--- src/rtl/vend_pkg.sv ---
// Shared state encoding, coin encodings and coin values for the change dispenser.
package vend_pkg;

    typedef enum logic [1:0] {
        ST_IDLE   = 2'd0,
        ST_SELECT = 2'd1,
        ST_EJECT  = 2'd2,
        ST_DONE   = 2'd3
    } state_e;

    localparam logic [1:0] COIN_NONE    = 2'd0;
    localparam logic [1:0] COIN_NICKEL  = 2'd1;
    localparam logic [1:0] COIN_DIME    = 2'd2;
    localparam logic [1:0] COIN_QUARTER = 2'd3;

    localparam logic [7:0] VAL_NICKEL  = 8'd5;
    localparam logic [7:0] VAL_DIME    = 8'd10;
    localparam logic [7:0] VAL_QUARTER = 8'd25;

endpackage

--- src/rtl/change_coin_select.sv ---
// Greedy coin choice: the largest coin that still fits in the remaining amount.
module change_coin_select
    import vend_pkg::*;
(
    input  logic [7:0] remaining,
    output logic [1:0] coin_type,
    output logic [7:0] coin_value
);

    always_comb begin
        coin_type  = COIN_NONE;
        coin_value = 8'd0;
        if (remaining >= VAL_QUARTER) begin
            coin_type  = COIN_QUARTER;
            coin_value = VAL_QUARTER;
        end else if (remaining >= VAL_DIME) begin
            coin_type  = COIN_DIME;
            coin_value = VAL_DIME;
        end else if (remaining >= VAL_NICKEL) begin
            coin_type  = COIN_NICKEL;
            coin_value = VAL_NICKEL;
        end
    end

endmodule

--- src/rtl/change_dispenser.sv ---
// Change payout FSM: presents coins one at a time until less than a nickel remains.
// Optional coin_ack timeout is enabled with `define CHANGE_TIMEOUT_EN.
module change_dispenser
    import vend_pkg::*;
#(
    parameter int TIMEOUT_CYCLES = 255
) (
    input  logic       clk,
    input  logic       rst,
    input  logic       start,
    input  logic [7:0] amount,
    input  logic       coin_ack,
    output logic       coin_valid,
    output logic [1:0] coin_type,
    output logic       busy,
    output logic       done,
    output logic [7:0] residual,
    output logic       err
);

    state_e     state_q, state_d;
    logic [7:0] remaining_q, remaining_d;
    logic       coin_valid_q, coin_valid_d;
    logic [1:0] coin_type_q, coin_type_d;
    logic       busy_q, busy_d;
    logic       done_q, done_d;
    logic [7:0] residual_q, residual_d;
    logic       ack_taken;
    logic [1:0] sel_type;
    logic [7:0] sel_value;

`ifdef CHANGE_TIMEOUT_EN
    localparam int CNT_W = (TIMEOUT_CYCLES > 1) ? $clog2(TIMEOUT_CYCLES) : 1;
    logic [CNT_W-1:0] cnt_q, cnt_d;
    logic             abort_q, abort_d;
    logic             err_q, err_d;
`else
    logic unused_timeout;
    assign unused_timeout = (TIMEOUT_CYCLES == 0);
`endif

    change_coin_select u_select (
        .remaining  (remaining_q),
        .coin_type  (sel_type),
        .coin_value (sel_value)
    );

    // An ack only counts once the coin is actually visible on coin_valid.
    assign ack_taken = (state_q == ST_EJECT) && coin_valid_q && coin_ack;

    always_comb begin
        state_d     = state_q;
        remaining_d = remaining_q;
`ifdef CHANGE_TIMEOUT_EN
        cnt_d       = cnt_q;
        abort_d     = abort_q;
`endif
        case (state_q)
            ST_IDLE: begin
                if (start) begin
                    remaining_d = amount;
                    state_d     = ST_SELECT;
`ifdef CHANGE_TIMEOUT_EN
                    abort_d     = 1'b0;
`endif
                end
            end
            ST_SELECT: begin
                state_d = (sel_type == COIN_NONE) ? ST_DONE : ST_EJECT;
`ifdef CHANGE_TIMEOUT_EN
                cnt_d   = '0;
`endif
            end
            ST_EJECT: begin
                if (ack_taken) begin
                    remaining_d = remaining_q - sel_value;
                    state_d     = ST_SELECT;
                end
`ifdef CHANGE_TIMEOUT_EN
                else if (cnt_q == CNT_W'(TIMEOUT_CYCLES - 1)) begin
                    abort_d = 1'b1;
                    state_d = ST_DONE;
                end else begin
                    cnt_d = cnt_q + 1'b1;
                end
`endif
            end
            ST_DONE: begin
                state_d = ST_IDLE;
            end
            default: begin
                state_d = ST_IDLE;
            end
        endcase

        // Outputs are registered, so the coin shows one cycle after EJECT is entered.
        coin_valid_d = (state_q == ST_EJECT) && (state_d == ST_EJECT);
        coin_type_d  = coin_valid_d ? sel_type : COIN_NONE;
        busy_d       = (state_d != ST_IDLE);
        done_d       = (state_q == ST_DONE);
        residual_d   = done_d ? remaining_q : 8'd0;
`ifdef CHANGE_TIMEOUT_EN
        err_d        = done_d && abort_q;
`endif
    end

    always_ff @(posedge clk) begin
        if (rst) begin
            state_q      <= ST_IDLE;
            remaining_q  <= 8'd0;
            coin_valid_q <= 1'b0;
            coin_type_q  <= COIN_NONE;
            busy_q       <= 1'b0;
            done_q       <= 1'b0;
            residual_q   <= 8'd0;
`ifdef CHANGE_TIMEOUT_EN
            cnt_q        <= '0;
            abort_q      <= 1'b0;
            err_q        <= 1'b0;
`endif
        end else begin
            state_q      <= state_d;
            remaining_q  <= remaining_d;
            coin_valid_q <= coin_valid_d;
            coin_type_q  <= coin_type_d;
            busy_q       <= busy_d;
            done_q       <= done_d;
            residual_q   <= residual_d;
`ifdef CHANGE_TIMEOUT_EN
            cnt_q        <= cnt_d;
            abort_q      <= abort_d;
            err_q        <= err_d;
`endif
        end
    end

    assign coin_valid = coin_valid_q;
    assign coin_type  = coin_type_q;
    assign busy       = busy_q;
    assign done       = done_q;
    assign residual   = residual_q;
`ifdef CHANGE_TIMEOUT_EN
    assign err        = err_q;
`else
    assign err        = 1'b0;
`endif

endmodule
--- config.mk ---
export PLATFORM = asap7
export DESIGN_NAME = change_dispenser
export DESIGN_NICKNAME = d
export VERILOG_FILES = /design/src/rtl/vend_pkg.sv /design/src/rtl/change_coin_select.sv /design/src/rtl/change_dispenser.sv
export SDC_FILE = /design/constraint.sdc
export NUM_CORES = 1
export LEC_CHECK = 0
export BUFFER_PORTS_ARGS = -buffer_cell BUFx2_ASAP7_75t_R
export CORE_UTILIZATION = 50
export CORNER = TC
export DETAILED_ROUTE_END_ITERATION = 10
export PLACE_DENSITY = 0.87
export SYNTH_ARGS = -nofsm -noshare
export SYNTH_HDL_FRONTEND = slang
export SYNTH_SLANG_ARGS = --single-unit
--- constraint.sdc ---
# times in ps, capacitances in fF
create_clock -name clk -period 320 [get_ports clk]
set_input_delay 64 -clock clk [delete_from_list [all_inputs] [get_ports clk]]
set_output_delay 64 -clock clk [all_outputs]
set_load 2 [all_outputs]
======== After elaboration in Yosys (flattened, before gate mapping) ========
Index checks and enable logic that the tools add are counted.
word-level totals
  register bits ........................... 23
  latch bits .............................. 0
  bits in writable memories ............... 0
  ROM bits ................................ 0
  input bits .............................. 12
  output and inout bits ................... 14
  word-level logic and storage cells ...... 42
  memories ................................ 0
cells by class
  add/subtract/negate cells ............... 1
  $mul .................................... 0
  divide/modulo/power cells ............... 0
  order comparisons ....................... 3
  eq/ne operators ......................... 6
  shift operators ......................... 0
  mux-type cells .......................... 13
  bitwise operators ....................... 2
  reductions and logical operators ........ 10
operator list
  operator                                                                count
  8-bit 2-to-1 mux                                                        4
  8-bit case mux with 2 select lines                                      1
  8-bit by 3-bit >= comparator with 1-bit output (second input constant)  1
  8-bit by 4-bit >= comparator with 1-bit output (second input constant)  1
  8-bit by 5-bit >= comparator with 1-bit output (second input constant)  1
  2-bit 2-to-1 mux                                                        4
  2-bit case mux with 4 select lines                                      1
  8-bit subtractor                                                        1
  2-bit equality test (second input constant)                             3
  2-bit zero test                                                         2
  2-bit inequality test (second input constant)                           2
  2-bit nonzero test                                                      2
  2-bit OR reduction                                                      2
  1-bit logical AND                                                       3
  3-bit 2-to-1 mux                                                        1
  3-bit AND reduction                                                     1
  2-bit by 1-bit equality test with 1-bit output (second input constant)  1
  1-bit 2-to-1 mux                                                        2
  1-bit NOT                                                               2

======== Longest topological paths before layout ========
Gate-level depths: netlist of run 1.
  word-level depth ........................ 11
  gate-level depth with buffers ........... 11
  depth with buffers taken out ............ 10

======== Hierarchy ========
From an unflattened synthesis of run 1, not the netlist that was laid out.
second synthesis, totals
  cell total of the unflattened synthesis .. 192
  area, all modules ....................... 23.809 µm²
modules (own cells, without submodules)
  module              times used  cells each  area an instance (µm²)  sequential area each (µm²)
  change_dispenser    1           166         21.301                  6.707
  change_coin_select  1           26          2.508                   0.000

======== Worst setup path before layout of run 1 ========
Ideal clock, no wire load.
  path type ............................... register to register
  start ................................... reg remaining_q[5]
  end ..................................... reg remaining_q[4]
  library setup time ...................... 20.6 ps
  data arrival time ....................... 341.3 ps
  required time ........................... 299.4 ps
  path slack .............................. -41.8 ps
  cell stages (with the launch flop) ...... 11
  buffers on the path ..................... 0
  period minus slack after synthesis ...... 361.8 ps
  cell sequence ........................... DFFHQNx1 AND4x2 OA211x2 OR2x6 NAND2x1 FAx1 INVx1 AO21x1 OR3x1 XOR2x2 AO32x1
between the ends
  longest elaborated chain between the ends .. 7
  elaborated cells between the ends (all ways) .. 9
  classes of those cells .................. add/sub (1); order compare (3); mux (5)
ends and longest elaborated chain
  what                                            line                      RTL
  from (decl)                                     change_dispenser.sv:22    logic [7:0] remaining_q, remaining_d;
  from (signal assigned)                          change_dispenser.sv:123   remaining_q <= remaining_d;
  8-bit by 3-bit >= comparator with 1-bit output  change_coin_select.sv:19  end else if (remaining >= VAL_NICKEL) begin
  3-bit 2-to-1 mux                                change_coin_select.sv:19
  8-bit 2-to-1 mux                                change_coin_select.sv:16  end else if (remaining >= VAL_DIME) begin
  8-bit 2-to-1 mux *                              change_coin_select.sv:13  if (remaining >= VAL_QUARTER) begin
  8-bit subtractor *                              change_dispenser.sv:76    remaining_d = remaining_q - sel_value;
  8-bit 2-to-1 mux *                              change_dispenser.sv:75    if (ack_taken) begin
  8-bit case mux with 2 select lines *            change_dispenser.sv:58    case (state_q)
Every way passes the cells marked *; elsewhere a longest branch is shown, timed or not. The select of a mux whose other input is x is not followed.
A chain may end at the register's enable or synchronous reset.

======== Final worst setup path of run 1 ========
Ends and elaborated chain as after synthesis.

==> qor.csv, run 1 <==
metric;value;unit
dieArea;65.25;um2
routed_wl;333;um
status;complete, but fails checks;
hp-class;input pin to flip-flop;
report.final.slew_viol_count;0;
hpwlAfterDp;277.3;um
m2_usage;12.98;%
cp.required;357;ps
mostFrequentLayoutCells;28 x BUFx2, 26 x INVx1, 26 x BUFx3, 23 x DFFHQNx1;
tightestPinTransition;97.32;ps
critPathLaunch;remaining_q[5];
portBuffers;24;
coreArea;35.93;um2
cts_inserted_buffers;3;
synthArstFlopShare;0;%
cts_max_path_buffers;2;
post-route-period-util;106.5;%
postSynthRegisterBits;23;
grt_use_m4;1.825;%
areaGrowthSynthToFinish;24.55;%
avgSynthCellArea;0.1207;um2
cellPowerDensity;11290;mW/mm2
path_class;flip-flop to flip-flop;
synth.largest_area_cell;DFFHQNx1;
grt_pass1_vias;1405;
die_x;8.078;um
finalClockSkew;3.821;ps
grt_overflow_total;0;
drc;0;
synth_cell_types;30;
first_pass_iters;2;
leakage;0.02050;uW
clock_latency;48;ps
wl_per_cell;1.393;um
drv_cap;0;
finalCriticalPeriod;340.7;ps
start_kind;flip-flop;
root_buffer;BUFx2;
synth_area;18.47;um2
violations;negative setup slack;
grt_max_degree;13;
layout_commonest_cell;BUFx2;
grt_first_pass_wirelength;571;um
path_max_fanout;3;
endpoint_kind;flip-flop;
synthTopCellsByArea;DFFHQNx1 36%, INVx1 6.2%, AO21x1 5.2%;
vias_per_cell;5.870;
ios;26;
track_usage;6.747;%
rows;22;
drive_gt1_share;42.56;%
start_util;51.42;%
setup-violations-final;1;
grt_util_m3;14.72;%
worstHoldStart;rst;
fmax;2935;MHz
n_antenna_cell;0;
numClockSinks;23;
clk_pin_slew;38;ps
fin_ws;-20.68;ps
place_inst;232;
h-tree-depth;1;
ctsHoldBuffers;0;
via_count;1403;
rrSetupSlack;-21;ps
die_h;8.078;um
fin_cells;239;
finalPower;259.8;uW
hold_violations;0;
arrival;377;ps
gp_congestion;0.4956;
rsz0062_at_grt;true;
reg2reg_from;remaining_q[5];
fin_nets;209;
hold_ws;33.35;ps
syn_inst;153;
slew_headroom;69.59;%
fin_tns_setup;-20.68;ps
yosysWarnings;1;
cts_tree;done;
drtIter0Drc;21;
synthFlopType;DFFHQNx1;
peakVddDrop;3266;uV
ys_seq_area_share;36.31;%
yosysTopAreaCellShare;36.31;%
detail-route-antenna-nets;0;
synth_nets;166;
grt_busiest_layer;M3;
cells in the mapped netlist (3+ instances only):
| master | instances |
|---|---|
| AND2x2 | 7 |
| OR3x1 | 5 |
| AND4x1 | 3 |
| NOR2x1 | 11 |
| NAND2x1 | 10 |
| AND3x1 | 8 |
| AOI21x1 | 6 |
| AOI211x1 | 3 |
| OA211x2 | 5 |
| BUFx2 | 7 |
| OA21x2 | 6 |
| BUFx6f | 3 |
| AO21x1 | 11 |
| INVx1 | 26 |
| DFFHQNx1 | 23 |
sequential cells by signal, summed over array words and instances, names as in the netlist:
signal	flops
remaining_q	8
residual	8
coin_type	2
state_q	2
busy	1
coin_valid	1
done	1
worst paths after layout:
path,to,cells after the start
worst max-delay path,remaining_q[4],10
worst min-delay path,remaining_q[3],2
worst max register to register,remaining_q[4],10
worst min register to register,coin_valid,1
per-layer routing:
layer | vias to the layer above | wire length, um | part of all wire (%)
M1 | 579 | - | -
M2 | 713 | 119 | 36
M3 | 89 | 169 | 51
M4 | 22 | 25 | 7.5
M5 | 0 | 18 | 5.4
M6 | 0 | 0 | 0
M7 | - | 0 | 0
final cells by class:
| type | instances | area (um2) |
|---|---|---|
| multi-input combinational | 91 | 9.521 |
| sequential | 23 | 6.707 |
| inverter | 26 | 1.137 |
| fill | 172 | 12.92 |
| tap | 44 | 1.283 |
| timing repair buffer | 50 | 4.024 |
| tie | 1 | 0.04374 |
| clock buffer | 4 | 0.2916 |
report_power, final:
part           internal (uW)  switching [uW]
Sequential              95.3            8.11
Combinational           65.3            53.1
Clock                   12.8            25.2
worst max-delay path, cell delays in order (launching register included):
cell	delay (ps)
DFFHQNx1	69
AND4x2	41
OA211x2	31
OR2x6	23
NAND2x2	9
FAx1	29
INVx1	19
AO21x1	23
OR3x1	28
XOR2x2	33
AO32x1	23
through the flow:
stage | area, um2 | setup WS [ps] | utilization, %
detailed placement | 22.45 | -23.52 | 62.50
CTS | 23.01 | -20.15 | 64.04
global route | 23.01 | -29.12 | 64.04
floorplan | 18.53 | -37.83 | -
finish | 23.01 | -20.68 | 64.04
global placement | 22.45 | -15.94 | 62.50
kinds of logic after synthesis:
| group | synth area share, % |
|---|---|
| simple gates | 26.60 |
| buf+inv | 12.23 |
| compound gates | 21.78 |
| flops | 36.31 |
| xor+xnor | 1.736 |
| fa+ha+maj | 1.105 |
| other cells | 0.2368 |
what timing repair did:
item                       in CTS  in global routing
resized for setup               0                  0
setup buffers                   3                  1
pin swaps                       2                  3
setup endpoints to repair       1                  2
No activity file was read; power rests on OpenSTA's default activity.
==> inputs of run 2 (changes only) <==
- CORE_UTILIZATION: 50 -> 30
- PLACE_DENSITY: 0.87 -> 0.62
==> run 2 against run 1 <==
  * The run still ends with negative setup slack unresolved
  * Total power increased by 1.1%
  * Sequential share of layout area decreased by 0.51 points
  * Clock skew increased by 0.28 ps
  * Critical path depth unchanged
  * Register-to-register slack improved by 5 ps
  * Clock-buffer cell count unchanged
  * Critical path type unchanged
==> qor.csv, run 2 (synthesis results as in run 1) <==
metric;value;unit;change
cp.required;357;ps;about the same
cts_inserted_buffers;3;;unchanged
vias_per_cell;5.418;;-7.7%
wl_per_cell;1.363;um;-2.2%
peakVddDrop;2283;uV;-30%
hold_violations;0;;unchanged
preCtsSetupSlack;-20.69;ps;+2.833 ps
grt_max_degree;13;;unchanged
hold_ws;32.90;ps;-0.4468 ps
track_usage;4.560;%;-2.2 points
start_util;31.42;%;-20 points
post-route-period-util;104.9;%;-1.5 points
finalClockSkew;4.103;ps;+0.2819 ps
place_inst;242;;+4.3%
fin_cells;251;;+5.0%
slew_headroom;70.82;%;+1.2 points
endpoint_kind;flip-flop;;
rows;28;;+27%
fin_ws;-15.79;ps;+4.895 ps
dieArea;96.96;um2;+49%
grt_pass1_vias;1296;;-7.8%
first_pass_iters;3;;+1
clock_latency;49;ps;about the same
m3WireLength;161;um;-4.7%
cellPowerDensity;11220;mW/mm2;-0.64%
ios;26;;unchanged
drc;0;;unchanged
die_h;9.847;um;+22%
root_buffer;BUFx2;;
numClockSinks;23;;unchanged
report.final.slew_viol_count;0;;unchanged
wl_m2;131;um;+10%
grt_overflow_total;0;;unchanged
finalCriticalPeriod;335.8;ps;-4.895 ps
path_max_fanout;3;;unchanged
p_int;175.5;uW;+1.2%
coreArea;58.79;um2;+64%
portBuffers;24;;unchanged
hp-class;input pin to flip-flop;;
pwr-share-seq;38.9;%;-0.9 points
leakage;0.02057;uW;+0.34%
fmax;2978;MHz;+1.5%
h-tree-depth;1;;unchanged
clk_pin_slew;38;ps;about the same
p_comb_share;46.5;%;+0.9 points
via_count;1360;;-3.1%
drive_gt1_share;42.56;%;unchanged
start_kind;flip-flop;;
gp_congestion;0.4914;;-0.85%
power.switching;87.28;uW;+1.0%
mostFrequentLayoutCells;28 x BUFx2, 26 x INVx1, 25 x BUFx3, 23 x DFFHQNx1;;
hpwlAfterDp;272.2;um;-1.8%
path_class;flip-flop to flip-flop;;
postLayoutCellArea;23.42;um2;+1.8%
n_antenna_cell;0;;unchanged
route.m4.wl;31;um;+24%
ctsHoldBuffers;0;;unchanged
final_util;39.83;%;-24 points
drtIter0Drc;30;;+43%
layout_commonest_cell;BUFx2;;
place_area;22.69;um2;+1.0%
die_x;9.847;um;+22%
swShare;33.21;%;-0.041 points
p_clk_share;14.7;%;about the same
violations;negative setup slack;;
routed_wl;342;um;+2.7%
tightestPinTransition;93.37;ps;-3.943 ps
grt_first_pass_wirelength;569;um;-0.35%
status;complete, but fails checks;;
arrival;373;ps;-4 ps
detail-route-antenna-nets;0;;unchanged
cts_max_path_buffers;2;;unchanged
rsz0062_at_grt;true;;
cts_tree;done;;
drv_cap;0;;unchanged
areaGrowthSynthToFinish;26.76;%;
fin_nets;209;;unchanged
setup-violations-final;2;;+1
run 2: cell count changes in the layout (fill, tap and decap cells not counted):
cell | before | now
BUFx3 | 26 | 25
BUFx6f | 0 | 1
run 2: area by class of cell:
class,instances,area [um2]
clock buffers,4,0.2916
tie cells,1,0.04374
well taps,56,1.633
inverters,26,1.137
multi-input cells,91,9.521
flip-flops and latches,23,6.707
repair buffers,50,4.082
fillers,285,35.37
run 2: routing by layer:
metal	track usage (%)	vias to the layer above	part of all wire (%)
M4	1.914	16	9.1
M1	-	579	-
M7	0	-	0
M5	1.951	0	5.0
M2	9.081	703	38
M3	9.242	62	47
M6	0	0	0
run 2: final timing paths:
| kind | start | cells past startpoint | endpoint | slack [ps] |
|---|---|---|---|---|
| setup / recovery | remaining_q[6] | 10 | remaining_q[4] | -16 |
| hold / removal | rst | 2 | remaining_q[7] | 33 |
| setup reg to reg | remaining_q[6] | 10 | remaining_q[4] | -16 |
| hold reg to reg | remaining_q[3] | 2 | residual[3] | 67 |
run 2: per-stage QoR:
| step | TNS [ps] | total power (uW) |
|---|---|---|
| global route | -39.12 | 270.7 |
| detailed placement | -20.69 | 222.6 |
| CTS | -20.33 | 262.4 |
| global placement | -15.30 | 222.9 |
| floorplan | -37.83 | 197.1 |
| finish | -18.59 | 262.8 |
run 2: what timing repair did:
action	4_1_cts	5_1_grt
endpoints found under the setup margin	1	2
endpoints found under the hold margin	0	0
setup buffers	4	1
gates resized for setup	0	0
pin swaps	1	0
run 2: power groups by stage:
| stage | logic, uW | clock network (uW) | registers (uW) |
|---|---|---|---|
| final | 122 | 38.5 | 102 |
| after global routing | 127 | 40.7 | 103 |
| after CTS | 121 | 38.8 | 102 |
| after detailed placement | 116 | 0 | 107 |
| after global placement | 116 | 0 | 106 |
| after floorplan | 94.8 | 0 | 102 |
run 2: critical path: stages (launching register included):
cell	delay (ps)
DFFHQNx1	68
AND4x2	41
OA211x2	30
OR2x6	22
NAND2x2	8
FAx1	28
INVx1	19
AO21x1	23
OR3x1	28
XOR2x2	33
AO32x1	23
==> inputs of run 3 (changes only) <==
- PLACE_DENSITY: 0.62 -> 0.6
- clock period: 320 -> 431 ps (I/O delays scaled with it)
==> run 3 against run 2 <==
  * The flow now finishes without violations
  * Sequential cell count stayed put
  * First-iteration DRC count grew 20%
  * Hold slack improved by 19 ps
  * Sequential power is 22% lower
  * Critical path depth unchanged
  * Die area did not move
  * Wire length shrank 2.9%
  * Critical path type unchanged
  * Clock-buffer cell count stayed put
==> qor.csv, run 3 (synthesis results as in run 1) <==
metric;value;unit;change
p_int;122.9;uW;-30%
grt_pass1_vias;1177;;-9.2%
cp.required;470;ps;+112 ps
post-route-period-util;88.10;%;-17 points
fin_tns_setup;0;ps;+18.59 ps
critPathLaunch;remaining_q[1];;
dieArea;96.96;um2;unchanged
cts_tree;done;;
cp_top_family;simple AND/OR/NAND/NOR gates;;
path_max_fanout;9;;+6
fin_nets;185;;-11%
critical_path_cell_count;10;;unchanged
detail-route-antenna-nets;0;;unchanged
arrival;418;ps;+45 ps
cts_max_path_buffers;2;;unchanged
finalCriticalPeriod;379.7;ps;+43.91 ps
coreArea;58.79;um2;unchanged
drv_cap;0;;unchanged
fin_ws;51.30;ps;+67.09 ps
report.final.slew_viol_count;0;;unchanged
root_buffer;BUFx2;;
tightestPinTransition;97.76;ps;+4.383 ps
whs_path_depth;2;;unchanged
clock_latency;50;ps;about the same
endpoint_kind;flip-flop;;
fmax;2634;MHz;-12%
finalPower;184.1;uW;-30%
hold_violations;0;;unchanged
drc;0;;unchanged
routed_wl;332;um;-2.9%
power.switching;61.21;uW;-30%
rows;28;;unchanged
hold_ws;51.97;ps;+19.07 ps
p_clk_share;19.9;%;+5.2 points
rr_endpoint;remaining_q[4];;
p_comb_share;36.8;%;-9.7 points
first_pass_iters;4;;+1
clk_pin_slew;40;ps;+2 ps
grt_max_degree;14;;+1
rrSetupSlack;51;ps;+67 ps
start_kind;flip-flop;;
path_cells;NAND3x1, AO21x1, OR2x6, NAND2x1, FAx1, INVx1, AO21x1, OR3x1, XOR2x2, AO32x1;;
finalClockSkew;5.050;ps;+0.9466 ps
path_class;flip-flop to flip-flop;;
gp_congestion;0.4840;;-1.5%
layout_commonest_cell;BUFx2;;
grt_first_pass_wirelength;552;um;-3.0%
vias_per_cell;5.564;;+2.7%
cts_inserted_buffers;3;;unchanged
hpwlAfterDp;251.4;um;-7.6%
m3WireLength;139;um;-14%
die_h;9.847;um;unchanged
pwr-share-seq;43.3;%;+4.4 points
h-tree-depth;1;;unchanged
wl_per_cell;1.463;um;+7.3%
n_antenna_cell;0;;unchanged
ios;26;;unchanged
postCtsSetupBuffers;0;;-4
numClockSinks;23;;unchanged
ctsHoldBuffers;0;;unchanged
route.m4.wl;40;um;+29%
drive_gt1_share;33.92;%;-8.6 points
final_util;36.28;%;-3.5 points
r2r_cells;10;;unchanged
critPathBufInv;1;;unchanged
areaGrowthSynthToFinish;15.47;%;
routed.top_layer;M5;;
leakage;0.01711;uW;-17%
start_util;31.42;%;unchanged
status;finished clean;;
preCtsSetupSlack;53.05;ps;+73.74 ps
rsz0062_at_grt;false;;
hp-class;input pin to flip-flop;;
cellPowerDensity;8632;mW/mm2;-23%
portBuffers;24;;unchanged
grt_overflow_total;0;;unchanged
hold_path_end;remaining_q[7];;
reg2reg_from;remaining_q[1];;
die_x;9.847;um;unchanged
peakVddDrop;1635;uV;-28%
crit_top_cell;AO21x1;;
swShare;33.24;%;about the same
mostFrequentLayoutCells;27 x BUFx2, 26 x INVx1, 23 x DFFHQNx1, 11 x NOR2x1, 11 x AO21x1;;
ctsResizeCount;0;;unchanged
worstHoldStart;rst;;
cp_slowest_cell;DFFHQNx1;;
slew_headroom;69.45;%;-1.4 points
track_usage;4.467;%;-0.094 points
drtIter0Drc;36;;+20%
wl_m2;137;um;+4.6%
setup-violations-final;0;;-2
via_count;1263;;-7.1%
max_stage_delay;89;ps;+21 ps
[run 3: changes by cell type in the layout (fill, tap and decap cells not counted), sizes merged]
cell	change
BUF	-24
[run 3: metrics by stage]
stage / std cells / cell area, um2
2_1_floorplan: 153 / 18.47
3_3_place_gp: 223 / 20.91
3_5_place_dp: 223 / 20.91
4_1_cts: 227 / 21.33
5_1_grt: 227 / 21.33
6_report: 227 / 21.33
[run 3: layer usage]
metal,GRT usage [%],vias up
M7,0,-
M6,0,0
M5,1.995,0
M4,2.497,14
M3,7.138,79
M2,10.52,639
M1,-,531
[run 3: power groups by stage]
stage,Clock [uW],Combinational [uW],Sequential (uW)
detailed placement,0,67.6,82.6
finish,36.7,67.7,79.7
global placement,0,68.0,82.6
CTS,37.4,68.1,79.7
floorplan,0,69.5,76.0
global route,39.6,71.1,80.3
[run 3: how the worst max path moves through the flow]
stage / endpoint / slack, ps
CTS: remaining_q[4] / 50
floorplan: remaining_q[4] / 69
detailed placement: remaining_q[4] / 53
global placement: remaining_q[4] / 57
finish: remaining_q[4] / 51
global route: remaining_q[4] / 40
[run 3: area by class of cell]
type	count	area (um2)
clock buffers	4	0.4228
fillers	302	37.46
inverters	26	1.137
multi-input cells	91	9.462
flip-flops and latches	23	6.707
well taps	56	1.633
tie cells	1	0.04374
repair buffers	26	1.925
